**config.mk**
```make
export PLATFORM = ihp-sg13g2
export DESIGN_NAME = da_fir4_serial
export DESIGN_NICKNAME = d
export VERILOG_FILES = /design/src/rtl/da_fir4_serial_pkg.sv /design/src/rtl/da_coeff_rom.sv /design/src/rtl/da_fir4_serial.sv
export SDC_FILE = /design/constraint.sdc
export NUM_CORES = 1
export LEC_CHECK = 0
export ABC_AREA = 1
export BUFFER_PORTS_ARGS = -buffer_cell sg13g2_buf_1
export CAP_MARGIN = 25
export CORE_MARGIN = 17
export CORE_UTILIZATION = 45
export CTS_BUF_LIST = sg13g2_buf_8
export DETAILED_ROUTE_END_ITERATION = 10
export GPL_TIMING_DRIVEN = 0
export PLACE_DENSITY = 0.75
export SLEW_MARGIN = 20
export SYNTH_ARGS = -nofsm -noshare
export SYNTH_HDL_FRONTEND = slang
export SYNTH_HIERARCHICAL = 1
export SYNTH_SLANG_ARGS = --single-unit
```
**constraint.sdc**
```tcl
create_clock -name clk -period 3.3 [get_ports clk]
set_clock_uncertainty 0.15 [all_clocks]
set_input_delay 0.165 -clock clk [delete_from_list [all_inputs] [get_ports clk]]
set_output_delay 0.165 -clock clk [all_outputs]
set_load 0.005 [all_outputs]
```
**src/rtl/da_fir4_serial_pkg.sv**
```systemverilog
// Shared constants for the bit-serial DA FIR: tap coefficients, FSM encoding
// and default widths.
package da_fir4_serial_pkg;

   localparam int DATA_WIDTH_DEF  = 8;
   localparam int TABLE_WIDTH_DEF = 4;
   localparam int COEFF_WIDTH_DEF = 12;
   localparam int OUT_WIDTH_DEF   = 20;

   // Index i is the coefficient of tap i, which drives table address bit i.
   localparam logic [3:0][11:0] COEFFS = {12'd510, 12'd341, 12'd132, 12'd41};

   typedef enum logic [1:0] {
      IDLE = 2'd0,
      BUSY = 2'd1,
      DONE = 2'd2
   } state_t;

endpackage

```
**src/rtl/da_coeff_rom.sv**
```systemverilog
// Combinational 16-entry DA partial-sum table: each entry is the sum of the
// coefficients whose address bit is set.
module da_coeff_rom
   import da_fir4_serial_pkg::*;
#(
   parameter int TABLE_WIDTH = TABLE_WIDTH_DEF,
   parameter int COEFF_WIDTH = COEFF_WIDTH_DEF
) (
   input  logic [TABLE_WIDTH-1:0] addr,
   output logic [COEFF_WIDTH-1:0] data
);

   always_comb begin
      data = '0;
      for (int i = 0; i < TABLE_WIDTH; i++)
         if (addr[i]) data = data + COEFF_WIDTH'(COEFFS[i]);
   end

endmodule

```
**src/rtl/da_fir4_serial.sv**
```systemverilog
// Bit-serial distributed-arithmetic 4-tap FIR: one bit slice of all taps per
// cycle addresses the partial-sum table, accumulated LSB first, sign slice subtracted.
module da_fir4_serial
   import da_fir4_serial_pkg::*;
#(
   parameter int DATA_WIDTH  = DATA_WIDTH_DEF,
   parameter int TABLE_WIDTH = TABLE_WIDTH_DEF,
   parameter int COEFF_WIDTH = COEFF_WIDTH_DEF,
   parameter int OUT_WIDTH   = OUT_WIDTH_DEF
) (
   input  logic                        clk,
   input  logic                        rst_n,
   input  logic                        in_valid,
   input  logic [DATA_WIDTH-1:0]       in_data,
   output logic                        in_ready,
   output logic                        out_valid,
   output logic signed [OUT_WIDTH-1:0] out_data
);

   localparam int CNT_W = $clog2(DATA_WIDTH);

   state_t                                  state, state_nxt;
   logic [TABLE_WIDTH-1:0][DATA_WIDTH-1:0]  taps, wregs;
   logic [CNT_W-1:0]                        count;
   logic [TABLE_WIDTH-1:0]                  addr;
   logic [COEFF_WIDTH-1:0]                  t_val;
   logic signed [OUT_WIDTH-1:0]             acc, acc_nxt, term;
   logic                                    last;

   for (genvar g = 0; g < TABLE_WIDTH; g++) begin : g_addr
      assign addr[g] = wregs[g][0];
   end

   da_coeff_rom #(.TABLE_WIDTH(TABLE_WIDTH), .COEFF_WIDTH(COEFF_WIDTH)) u_rom (
      .addr (addr),
      .data (t_val)
   );

   assign last = (32'(count) == DATA_WIDTH - 1);

   // The final slice carries the sign bit of every tap, so its weight is negative.
   always_comb begin
      term    = {{(OUT_WIDTH-COEFF_WIDTH){1'b0}}, t_val} << count;
      acc_nxt = last ? acc - term : acc + term;
   end

   always_ff @(posedge clk) begin
      if (!rst_n) state <= IDLE;
      else        state <= state_nxt;
   end

   always_comb begin
      state_nxt = state;
      case (state)
         IDLE:    if (in_valid) state_nxt = BUSY;
         BUSY:    if (last)     state_nxt = DONE;
         DONE:                  state_nxt = IDLE;
         default:               state_nxt = IDLE;
      endcase
   end

   always_comb begin
      in_ready  = (state == IDLE);
      out_valid = (state == DONE);
   end

   // out_data is captured with the final sum so it is already valid while DONE.
   always_ff @(posedge clk) begin
      if (!rst_n) begin
         taps     <= '0;
         wregs    <= '0;
         acc      <= '0;
         count    <= '0;
         out_data <= '0;
      end else begin
         case (state)
            IDLE: if (in_valid) begin
               taps  <= {taps[TABLE_WIDTH-2:0], in_data};
               wregs <= {taps[TABLE_WIDTH-2:0], in_data};
               acc   <= '0;
               count <= '0;
            end
            BUSY: begin
               for (int i = 0; i < TABLE_WIDTH; i++) wregs[i] <= wregs[i] >> 1;
               acc   <= acc_nxt;
               count <= count + CNT_W'(1);
               if (last) out_data <= acc_nxt;
            end
            default: ;
         endcase
      end
   end

endmodule
```
==> results.py, run 1 <==
metrics = {
    "setup_path": {
        "cp_slowest_stage_delay_ns": 0.25,
        "rrSetupSlack_ns": -0.005,
        "cp_max_fo": 7,
        "crit_path_start_kind": "register",
        "regToRegStartpoint": "addr[2]$_SDFFE_PN0P_",
        "path_buf_inv": 3,
        "crit_family": "simple AND/OR/NAND/NOR gates",
        "crit_top_cell": "nand2_2",
        "critical_path_arrival_ns": 3.26,
        "cp.required_ns": 3.26,
        "cpMaxStageDelayCell": "dfrbpq_2",
        "critPathCaptureType": "register",
        "timing.rr.end": "acc[18]$_SDFFE_PN0P_",
        "crit_type": "register to register",
        "r2r_cells": 26,
    },
    "layout": {
        "area_delta_synth_final_pct": 18.8,
        "final_net_count": 1021,
        "fill_cells": 1383,
        "design_area_sq_mm": 0.0128,
        "diodes": 0,
        "finalNonFillerCells": 1019,
        "drive_above_1_share": 0.0726,
    },
    "route": {
        "post_drt_wl_per_cell_microns": 20.0,
        "dr_total_vias": 5515,
        "ant_nets": 0,
        "drt-pass1-iter-count": 4,
        "wl_microns": 20400,
        "viasPerCell": 5.41,
        "first_iter_violations": 259,
        "drc": 0,
    },
    "grt": {
        "grt.overflow.total": 0,
        "grt_pass1_wl_microns": 32400,
        "grt_max_degree": 17,
        "grt.total_usage": 0.0771,
        "antenna_found_initial": 0,
        "grt_pass1_vias": 5478,
    },
    "yosys": {
        "synth_top_area_frac": 0.460,
        "seq_area_frac_synth": 0.460,
        "synth_most_common_cell": "nand2_1",
        "netlist_instances": 790,
        "synthTopCellsByCount": "nand2_1 (189), dfrbpq_1 (101), inv_1 (77), nor2_1 (77)",
        "synth_area_leader_cell": "dfrbpq_1",
        "synthTopCellsByArea": "dfrbpq_1 (46%), nand2_1 (13%), a21oi_1 (5.5%)",
        "syn_area_sq_mm": 0.0108,
        "syn_area_per_cell_sq_um": 13.6,
        "synthFlopType": "dfrbpq_1",
        "synth.distinct_cells": 31,
        "yosysWarnings": 4,
        "synth-seq-cells": 101,
    },
    "clock_network": {
        "cts_buffers": 17,
        "root_buffer": "buf_8",
        "insertion_delay_ns": 0.23,
        "clock-sinks": 101,
        "path_clk_slew_ns": 0.04,
        "cts_tree": "done",
        "ctsHtreeMaxLevel": 4,
        "cts_buffer_depth": 2,
    },
    "sta": {
        "fin_ws_ns": -0.00512,
        "fmax_mhz": 303,
        "tightest_slew_ns": 0.342,
        "drv_slew": 0,
        "period_minus_slack_ns": 3.31,
        "rsz0062_at_grt": "true",
        "setup_viol": 1,
        "drv_fanout": 1,
        "max_slew_margin": 0.864,
        "fin_setup_tns_ns": -0.00512,
        "finalHoldViolations": 0,
        "fin_crit_sh": 1.00,
    },
    "die": {
        "die-area_sq_mm": 0.0356,
        "die_x_microns": 189,
        "row_count": 40,
        "die_height_microns": 189,
        "initial_core_util": 0.462,
        "io_pins": 33,
        "nWellTaps": 0,
        "coreArea_sq_mm": 0.0233,
    },
    "flow_run": {
        "maxCapViolations": 0,
    },
    "placement": {
        "post-dp-hpwl_microns": 15900,
        "io_buffers": 32,
        "place_area_sq_mm": 0.0120,
        "gp_congestion": 0.480,
        "place_inst": 958,
    },
    "worst_hold_path": {
        "min_from": "in_data[0]",
        "hold_depth": 4,
        "hp-class": "primary input to register",
        "min_to": "taps[0]$_SDFFE_PN0P_",
    },
    "run_status": {
        "status": "finished, violations left",
        "violations": "fanout limit, setup timing",
    },
    "power": {
        "power_density_mw_per_mm2": 230,
        "peakVddDrop_mv": 3.54,
        "power.leakage_uw": 0.696,
    },
}
-- logic make-up (layout without fill, tap and decap cells) --
family,count (synthesis),after routing,synth area share
AO/OA/AOI/OAI,166,166,0.153
buffers and inverters,121,250,0.0740
XOR/XNOR,30,30,0.0404
flip-flops,101,101,0.460
AND/OR/NAND/NOR,370,370,0.271
other,2,102,0.00135
-- registers in the layout, summed over array words and instances, names as in the netlist --
name	flops
out_data	20
acc	20
taps	24
count	3
wregs	28
state	2
addr	4
-- layout by cell type, fill, tap and decap left out, drive strengths merged --
cell / instances
inv: 93
tiehi: 101
nand2: 200
nand3: 29
nand3b: 3
nor3: 4
o21ai: 65
a21oi: 65
nor2b: 22
a21o: 6
dfrbpq: 101
a221oi: 19
and2: 7
xnor2: 20
xor2: 10
nand4: 2
nor2: 79
buf: 156
nand2b: 19
a22oi: 11
tielo: 1
dlygate4sd3: 1
or2: 5
-- metrics by stage --
| stage | worst slack, ns | util | total power, uW | hold WS, ns |
|---|---|---|---|---|
| after floorplan | 0.423 | - | 2120 | 0.123 |
| after global placement | 0.0661 | 0.503 | 2200 | 0.138 |
| after detailed placement | 0.0384 | 0.514 | 2220 | 0.140 |
| after CTS | 0.00256 | 0.535 | 2920 | 0.0129 |
| after global routing | -0.221 | 0.549 | 3070 | 0.0169 |
| final | -0.00512 | 0.549 | 2940 | 0.0274 |
-- what timing repair did --
item | in CTS | in global routing
setup buffers | 0 | 32
hold buffers | 1 | 0
endpoints found under the hold margin | 2 | 0
resized for setup | 0 | 27
endpoints found under the setup margin | 0 | 10
-- worst reg2reg max path, stage delays in order, from the launching register on --
cell and delay, ns:
dfrbpq_2 0.25, xnor2_1 0.12, nand2_1 0.11, nand2_2 0.05, nand2_2 0.06, inv_2 0.03
o21ai_1 0.07, o21ai_1 0.16, buf_1 0.11, inv_1 0.06, o21ai_1 0.15, nand4_1 0.22
nand3b_1 0.19, nand2b_1 0.13, nand2b_1 0.12, nor2b_2 0.08, nand2b_2 0.06, or2_1 0.12
nand2_2 0.03, xor2_1 0.21, xnor2_1 0.16, nand3_1 0.13, nand2_2 0.07, nand2_2 0.05
xnor2_1 0.11, nand2_1 0.09, a21oi_2 0.08
-- per-layer routing --
| layer | share of wire | GRT usage | routed length [microns] | up-vias |
|---|---|---|---|---|
| Metal5 | 0.0027 | 0 | 54 | - |
| Metal2 | 0.51 | 0.185 | 10400 | 2418 |
| Metal3 | 0.45 | 0.128 | 9140 | 125 |
| Metal4 | 0.036 | 0.00138 | 734 | 4 |
| Metal1 | - | - | - | 2968 |
-- layout make-up --
class                           instances  area (sq um)  area share
Timing Repair Buffer                  101           742      0.0580
Buffer                                 39           327      0.0255
Sequential cell                       101          4960       0.387
Tie cell                              102           740      0.0579
Clock inverter                         11          59.9     0.00468
Inverter                               82           475      0.0372
Multi-Input combinational cell        566          5090       0.398
Clock buffer                           17           401      0.0314
-- worst max path at each step --
stage | startpoint | endpoint | depth (start not counted) | slack (ns)
2_1_floorplan | addr[2]$_SDFFE_PN0P_ | acc[18]$_SDFFE_PN0P_ | 27 | 0.42
3_3_place_gp | addr[2]$_SDFFE_PN0P_ | acc[18]$_SDFFE_PN0P_ | 27 | 0.07
3_5_place_dp | addr[1]$_SDFFE_PN0P_ | acc[18]$_SDFFE_PN0P_ | 27 | 0.04
4_1_cts | addr[2]$_SDFFE_PN0P_ | acc[18]$_SDFFE_PN0P_ | 27 | 0.003
5_1_grt | addr[1]$_SDFFE_PN0P_ | acc[18]$_SDFFE_PN0P_ | 27 | -0.22
6_report | addr[2]$_SDFFE_PN0P_ | acc[18]$_SDFFE_PN0P_ | 26 | -0.005
-- where the power goes --
group          switching, uW  total (uW)  internal, uW
Sequential              21.9        1740          1720
Combinational            311         507           196
Clock                    311         697           386
No activity file was read; power rests on OpenSTA's default activity.
==> inputs of run 2 (changes only) <==
==> constraint.sdc (replaced) <==
create_clock -name clk -period 4.28 [get_ports clk]
set_clock_uncertainty 0.15 [all_clocks]
set_input_delay 0.214 -clock clk [delete_from_list [all_inputs] [get_ports clk]]
set_output_delay 0.214 -clock clk [all_outputs]
set_load 0.005 [all_outputs]
==> results.py, run 2 (synthesis results as in run 1) <==
metrics = {
    "setup_path": {
        "cp.required_ns": 4.23,
        "crit_type": "register to register",
        "regToRegStartpoint": "addr[2]$_SDFFE_PN0P_",
        "cpMaxStageDelayCell": "dfrbpq_1",
        "critPathCaptureType": "register",
        "rrSetupSlack_ns": 0.96,
        "critical_path_arrival_ns": 3.27,
        "path_buf_inv": 0,
        "r2r_cells": 27,
        "cp_max_fo": 7,
        "cp_slowest_stage_delay_ns": 0.29,
        "timing.rr.end": "acc[18]$_SDFFE_PN0P_",
        "crit_path_start_kind": "register",
        "crit_top_cell": "nand2_1",
        "crit_family": "simple AND/OR/NAND/NOR gates",
    },
    "placement": {
        "post-dp-hpwl_microns": 15900,
        "io_buffers": 32,
        "gp_congestion": 0.480,
        "place_area_sq_mm": 0.0120,
        "place_inst": 958,
    },
    "flow_run": {
        "maxCapViolations": 0,
    },
    "layout": {
        "finalNonFillerCells": 986,
        "area_delta_synth_final_pct": 15.6,
        "design_area_sq_mm": 0.0124,
        "mostFrequentLayoutCells": "nand2_1 (189), dfrbpq_1 (101), tiehi (101)",
        "fill_cells": 1394,
        "top_register": "wregs",
        "layout_commonest_cell": "nand2_1",
        "top_regs": "wregs: 28 flops, taps: 24 flops",
        "final_net_count": 988,
        "drive_above_1_share": 0.0477,
        "diodes": 0,
        "largest_reg_flops": 28,
    },
    "clock_network": {
        "path_clk_slew_ns": 0.04,
        "insertion_delay_ns": 0.24,
        "postCtsHoldBufs": 0,
        "clock-sinks": 101,
        "root_buffer": "buf_8",
        "cts_buffers": 17,
        "cts_tree": "done",
        "ctsHtreeMaxLevel": 4,
        "cts-resized-gates": 0,
        "cts_buffer_depth": 2,
        "cts_setup_buffers": 0,
    },
    "route": {
        "drt-pass1-iter-count": 4,
        "drc": 0,
        "ant_nets": 0,
        "viasPerCell": 5.41,
        "dr_total_vias": 5330,
        "post_drt_wl_per_cell_microns": 20.0,
        "wl_microns": 19700,
        "first_iter_violations": 284,
    },
    "die": {
        "io_pins": 33,
        "die_x_microns": 189,
        "row_count": 40,
        "coreArea_sq_mm": 0.0233,
        "initial_core_util": 0.462,
        "die-area_sq_mm": 0.0356,
        "nWellTaps": 0,
        "die_height_microns": 189,
    },
    "run_status": {
        "status": "finished, violations left",
        "violations": "fanout limit",
    },
    "grt": {
        "grt_busiest_layer": "Metal2",
        "metal3_usage": 0.128,
        "grt_pass1_vias": 5475,
        "grt_max_degree": 17,
        "antenna_found_initial": 0,
        "use_metal2": 0.185,
        "grt_pass1_wl_microns": 32400,
        "grt_use_metal4": 0.00138,
        "grt.overflow.total": 0,
        "grt.total_usage": 0.0770,
    },
    "sta": {
        "fin_setup_tns_ns": 0,
        "rsz0062_at_grt": "false",
        "tightest_slew_ns": 0.348,
        "drv_fanout": 1,
        "holdWs_ns": 0.0305,
        "finalHoldViolations": 0,
        "period_minus_slack_ns": 3.32,
        "fin_crit_sh": 0.775,
        "setup_viol": 0,
        "max_slew_margin": 0.861,
        "drv_slew": 0,
        "fmax_mhz": 301,
    },
    "worst_hold_path": {
        "hp-class": "primary input to register",
        "hold_depth": 3,
        "min_from": "in_data[7]",
        "min_to": "taps[7]$_SDFFE_PN0P_",
    },
    "power": {
        "power.leakage_uw": 0.715,
        "power_density_mw_per_mm2": 180,
        "peakVddDrop_mv": 3.39,
    },
}
## run 2: cell count changes in the layout (fill, tap and decap cells not counted), sizes merged
cell / previous run / this run
buf: 156 / 124
dlygate4sd3: 1 / 0
## run 2: cell type report
cell class / count / area (sq um) / area share
buffer: 39 / 327 / 0.0262
clock buffer: 17 / 401 / 0.0322
clock inverter: 11 / 59.9 / 0.00481
inverter: 82 / 470 / 0.0378
multi-input combinational: 566 / 5010 / 0.402
sequential: 101 / 4950 / 0.398
tie: 102 / 740 / 0.0595
timing repair buffer: 68 / 494 / 0.0397
## run 2: worst max path at each step
stage,startpoint,slack [ns],cells past startpoint,end
floorplan,addr[2]$_SDFFE_PN0P_,1.40,27,acc[18]$_SDFFE_PN0P_
global placement,addr[2]$_SDFFE_PN0P_,1.05,27,acc[18]$_SDFFE_PN0P_
detailed placement,addr[1]$_SDFFE_PN0P_,1.02,27,acc[18]$_SDFFE_PN0P_
CTS,addr[2]$_SDFFE_PN0P_,0.98,27,acc[18]$_SDFFE_PN0P_
global route,addr[1]$_SDFFE_PN0P_,0.64,28,acc[18]$_SDFFE_PN0P_
finish,addr[2]$_SDFFE_PN0P_,0.96,27,acc[18]$_SDFFE_PN0P_
## run 2: metrics by stage
| stage | worst slack (ns) | power [uW] | util |
|---|---|---|---|
| floorplan | 1.40 | 1640 | - |
| global placement | 1.05 | 1700 | 0.503 |
| detailed placement | 1.02 | 1710 | 0.514 |
| CTS | 0.983 | 2250 | 0.534 |
| global route | 0.644 | 2340 | 0.534 |
| finish | 0.962 | 2240 | 0.534 |
## run 2: power by group
part | switching, uW | internal, uW
clock network | 239 | 297
logic | 227 | 137
registers | 16.6 | 1320
total | 483 | 1760
## run 2: layer usage
layer / wire length, microns / share of wire / up-vias
Metal5: 14 / 0.00071 / -
Metal4: 664 / 0.034 / 7
Metal3: 8940 / 0.45 / 102
Metal2: 10100 / 0.51 / 2320
Metal1: - / - / 2901
## run 2: worst reg2reg max path, delay by kind of cell (launching register included)
kind | cells | stage delay, ns
AO/OA/AOI/OAI | 1 | 0.07
XOR/XNOR | 4 | 0.61
flip-flops | 1 | 0.29
AND/OR/NAND/NOR | 22 | 2.07
==> inputs of run 3 (changes only) <==
--- a/config.mk
+++ b/config.mk
@@ -5,7 +5,7 @@
 export SDC_FILE = /design/constraint.sdc
 export NUM_CORES = 1
 export LEC_CHECK = 0
-export ABC_AREA = 1
+export ABC_AREA = 0
 export BUFFER_PORTS_ARGS = -buffer_cell sg13g2_buf_1
 export CAP_MARGIN = 25
 export CORE_MARGIN = 17
@@ -13,7 +13,7 @@
 export CTS_BUF_LIST = sg13g2_buf_8
 export DETAILED_ROUTE_END_ITERATION = 10
 export GPL_TIMING_DRIVEN = 0
-export PLACE_DENSITY = 0.75
+export PLACE_DENSITY = 0.76
 export SLEW_MARGIN = 20
 export SYNTH_ARGS = -nofsm -noshare
 export SYNTH_HDL_FRONTEND = slang
==> constraint.sdc (replaced) <==
create_clock -name clk -period 2.9 [get_ports clk]
set_clock_uncertainty 0.15 [all_clocks]
set_input_delay 0.145 -clock clk [delete_from_list [all_inputs] [get_ports clk]]
set_output_delay 0.145 -clock clk [all_outputs]
set_load 0.005 [all_outputs]
==> results.py, run 3 <==
metrics = {
    "layout": {
        "top_regs": "wregs: 28 flops, taps: 24 flops",
        "top_register": "wregs",
        "diodes": 0,
        "mostFrequentLayoutCells": "buf_1 (243), o21ai_1 (107), tiehi (101)",
        "final_net_count": 1263,
        "largest_reg_flops": 28,
        "area_delta_synth_final_pct": 22.6,
        "multi_input_area_sq_mm": 0.00769,
        "drive_above_1_share": 0.0909,
        "ff_latch_area_sq_mm": 0.00496,
        "final_core_util": 0.565,
        "layout_commonest_cell": "buf_1",
        "fill_cells": 1622,
    },
    "die": {
        "io_pins": 33,
        "die_x_microns": 207,
        "nWellTaps": 0,
        "coreArea_sq_mm": 0.0294,
        "die-area_sq_mm": 0.0430,
        "die_height_microns": 207,
        "row_count": 45,
        "initial_core_util": 0.460,
    },
    "route": {
        "first_iter_violations": 704,
        "dr_wl_metal4_microns": 2200,
        "drt-pass1-iter-count": 5,
        "viasPerCell": 6.17,
        "drt-metal2-wl_microns": 16200,
        "wl_microns": 31600,
        "drc": 0,
        "dr_total_vias": 7807,
        "post_drt_wl_per_cell_microns": 25.0,
        "routed-wl-metal3_microns": 13100,
        "ant_nets": 0,
    },
    "setup_path": {
        "cp_slowest_stage_delay_ns": 0.25,
        "critPathCaptureType": "register",
        "r2r_cells": 26,
        "crit_path_start_kind": "register",
        "rrSetupSlack_ns": -1.01,
        "regToRegStartpoint": "addr[2]$_SDFFE_PN0P_",
        "crit_type": "register to register",
        "cpMaxStageDelayCell": "a221oi_1",
        "cp.required_ns": 2.86,
        "cp_max_fo": 8,
        "timing.rr.end": "acc[19]$_SDFFE_PN0P_",
        "critical_path_arrival_ns": 3.87,
    },
    "grt": {
        "grt.overflow.total": 0,
        "antenna_found_initial": 0,
        "grt_max_degree": 17,
        "grt_pass1_vias": 7770,
        "grt_pass1_wl_microns": 49900,
        "grt.total_usage": 0.0997,
    },
    "power": {
        "power_density_mw_per_mm2": 232,
        "p_sw_uw": 964,
        "p_int_uw": 2890,
        "peakVddDrop_mv": 9.92,
        "power.leakage_uw": 0.890,
        "power_frac_comb": 0.271,
        "p_seq_frac": 0.518,
        "swShare": 0.250,
        "p_clk_frac": 0.211,
    },
    "yosys": {
        "synth_top_area_frac": 0.366,
        "syn_area_per_cell_sq_um": 14.5,
        "synthTopCellsByCount": "o21ai_1 (107), dfrbpq_1 (101), nor2_1 (93)",
        "synth_most_common_cell": "o21ai_1",
        "synth.distinct_cells": 39,
        "netlist_instances": 934,
        "seq_area_frac_synth": 0.366,
        "synthTopCellsByArea": "dfrbpq_1 (37%), o21ai_1 (7.2%), mux2_1 (6.0%)",
        "syn_area_sq_mm": 0.0135,
        "synth_area_leader_cell": "dfrbpq_1",
        "synthFlopType": "dfrbpq_1",
        "synth-seq-cells": 101,
        "yosysWarnings": 4,
    },
    "worst_hold_path": {
        "hold_depth": 4,
        "hp-class": "primary input to register",
        "min_to": "wregs[11]$_SDFFE_PN0P_",
        "min_from": "rst_n",
    },
    "sta": {
        "rsz0062_at_grt": "true",
        "drv_fanout": 1,
        "fin_crit_sh": 1.35,
        "drv_slew": 0,
        "period_minus_slack_ns": 3.91,
        "tightest_slew_ns": 0.344,
        "fin_setup_tns_ns": -17.70,
        "fin_ws_ns": -1.01,
        "setup_viol": 29,
        "max_slew_margin": 0.863,
        "finalHoldViolations": 0,
        "fmax_mhz": 256,
    },
    "clock_network": {
        "insertion_delay_ns": 0.24,
        "ctsHtreeMaxLevel": 4,
        "root_buffer": "buf_8",
        "cts_buffers": 17,
        "cts_tree": "done",
        "cts_buffer_depth": 2,
        "path_clk_slew_ns": 0.03,
        "clock-sinks": 101,
    },
    "run_status": {
        "status": "finished, violations left",
        "violations": "fanout limit, setup timing",
    },
    "placement": {
        "gp_congestion": 0.511,
        "io_buffers": 32,
        "post-dp-hpwl_microns": 22800,
    },
    "flow_run": {
        "maxCapViolations": 0,
    },
}
run 3: how the worst max path moves through the flow:
stage / start / to / slack, ns / cells after the start
CTS: addr[2]$_SDFFE_PN0P_ / out_data[19]$_SDFFE_PN0P_ / -0.79 / 25
finish: addr[2]$_SDFFE_PN0P_ / acc[19]$_SDFFE_PN0P_ / -1.01 / 26
detailed placement: addr[2]$_SDFFE_PN0P_ / acc[19]$_SDFFE_PN0P_ / -1.33 / 25
floorplan: addr[1]$_SDFFE_PN0P_ / out_data[19]$_SDFFE_PN0P_ / -0.33 / 24
global placement: addr[0]$_SDFFE_PN0P_ / out_data[19]$_SDFFE_PN0P_ / -0.76 / 22
global route: addr[2]$_SDFFE_PN0P_ / acc[19]$_SDFFE_PN0P_ / -1.18 / 25
run 3: repair_timing:
item	CTS	global route
hold buffers	1	0
setup buffers	128	24
gates resized for setup	61	18
hold endpoints to repair	1	0
endpoints found under the setup margin	30	36
pin swaps	54	45
run 3: logic make-up after synthesis:
| logic type | share of synthesized area |
|---|---|
| other cells | 0.00107 |
| compound gates | 0.176 |
| xor+xnor | 0.0504 |
| flops | 0.366 |
| buf+inv | 0.0794 |
| mux | 0.0829 |
| simple gates | 0.245 |
run 3: power by group through the flow:
stage	clock network (uW)	registers [uW]	logic (uW)
after floorplan	0	2010	633
after global placement	0	2020	767
after detailed placement	0	2020	806
after CTS	826	2000	1010
after global routing	876	2000	1120
final	812	2000	1050
run 3: final cells by class:
cell class                      count  area share
Tie cell                          102      0.0446
Sequential cell                   101       0.299
Timing Repair Buffer              203       0.103
Clock buffer                       17      0.0242
Inverter                           24     0.00809
Buffer                             85      0.0527
Clock inverter                     15     0.00492
Multi-Input combinational cell    718       0.464
run 3: worst max-delay path, delay by kind of cell (launching register included):
| kind | cells | cell delay [ns] |
|---|---|---|
| DFF | 1 | 0.19 |
| xor gates and xnor gates | 1 | 0.18 |
| AOI/OAI and AO/OA | 10 | 1.62 |
| and+or+nand+nor | 8 | 0.97 |
| buffers and inverters | 7 | 0.68 |
run 3: layer usage:
layer | share of wire | global-route usage | vias to the layer above
Metal1 | - | - | 3854
Metal2 | 0.51 | 0.255 | 3555
Metal3 | 0.42 | 0.148 | 394
Metal4 | 0.070 | 0.00845 | 4
Metal5 | 0.00073 | 0 | -
run 3: per-stage QoR:
step / hold WS [ns] / setup WS (ns) / cells / total power [uW] / instance area (sq um)
5_1_grt: 0.0119 / -1.18 / 1265 / 4000 / 16600
3_5_place_dp: 0.136 / -1.33 / 1129 / 2820 / 15000
2_1_floorplan: 0.109 / -0.330 / 1034 / 2640 / 14300
4_1_cts: 0.00495 / -0.786 / 1285 / 3840 / 16700
3_3_place_gp: 0.130 / -0.757 / 1066 / 2780 / 14500
6_report: 0.0158 / -1.01 / 1265 / 3860 / 16600
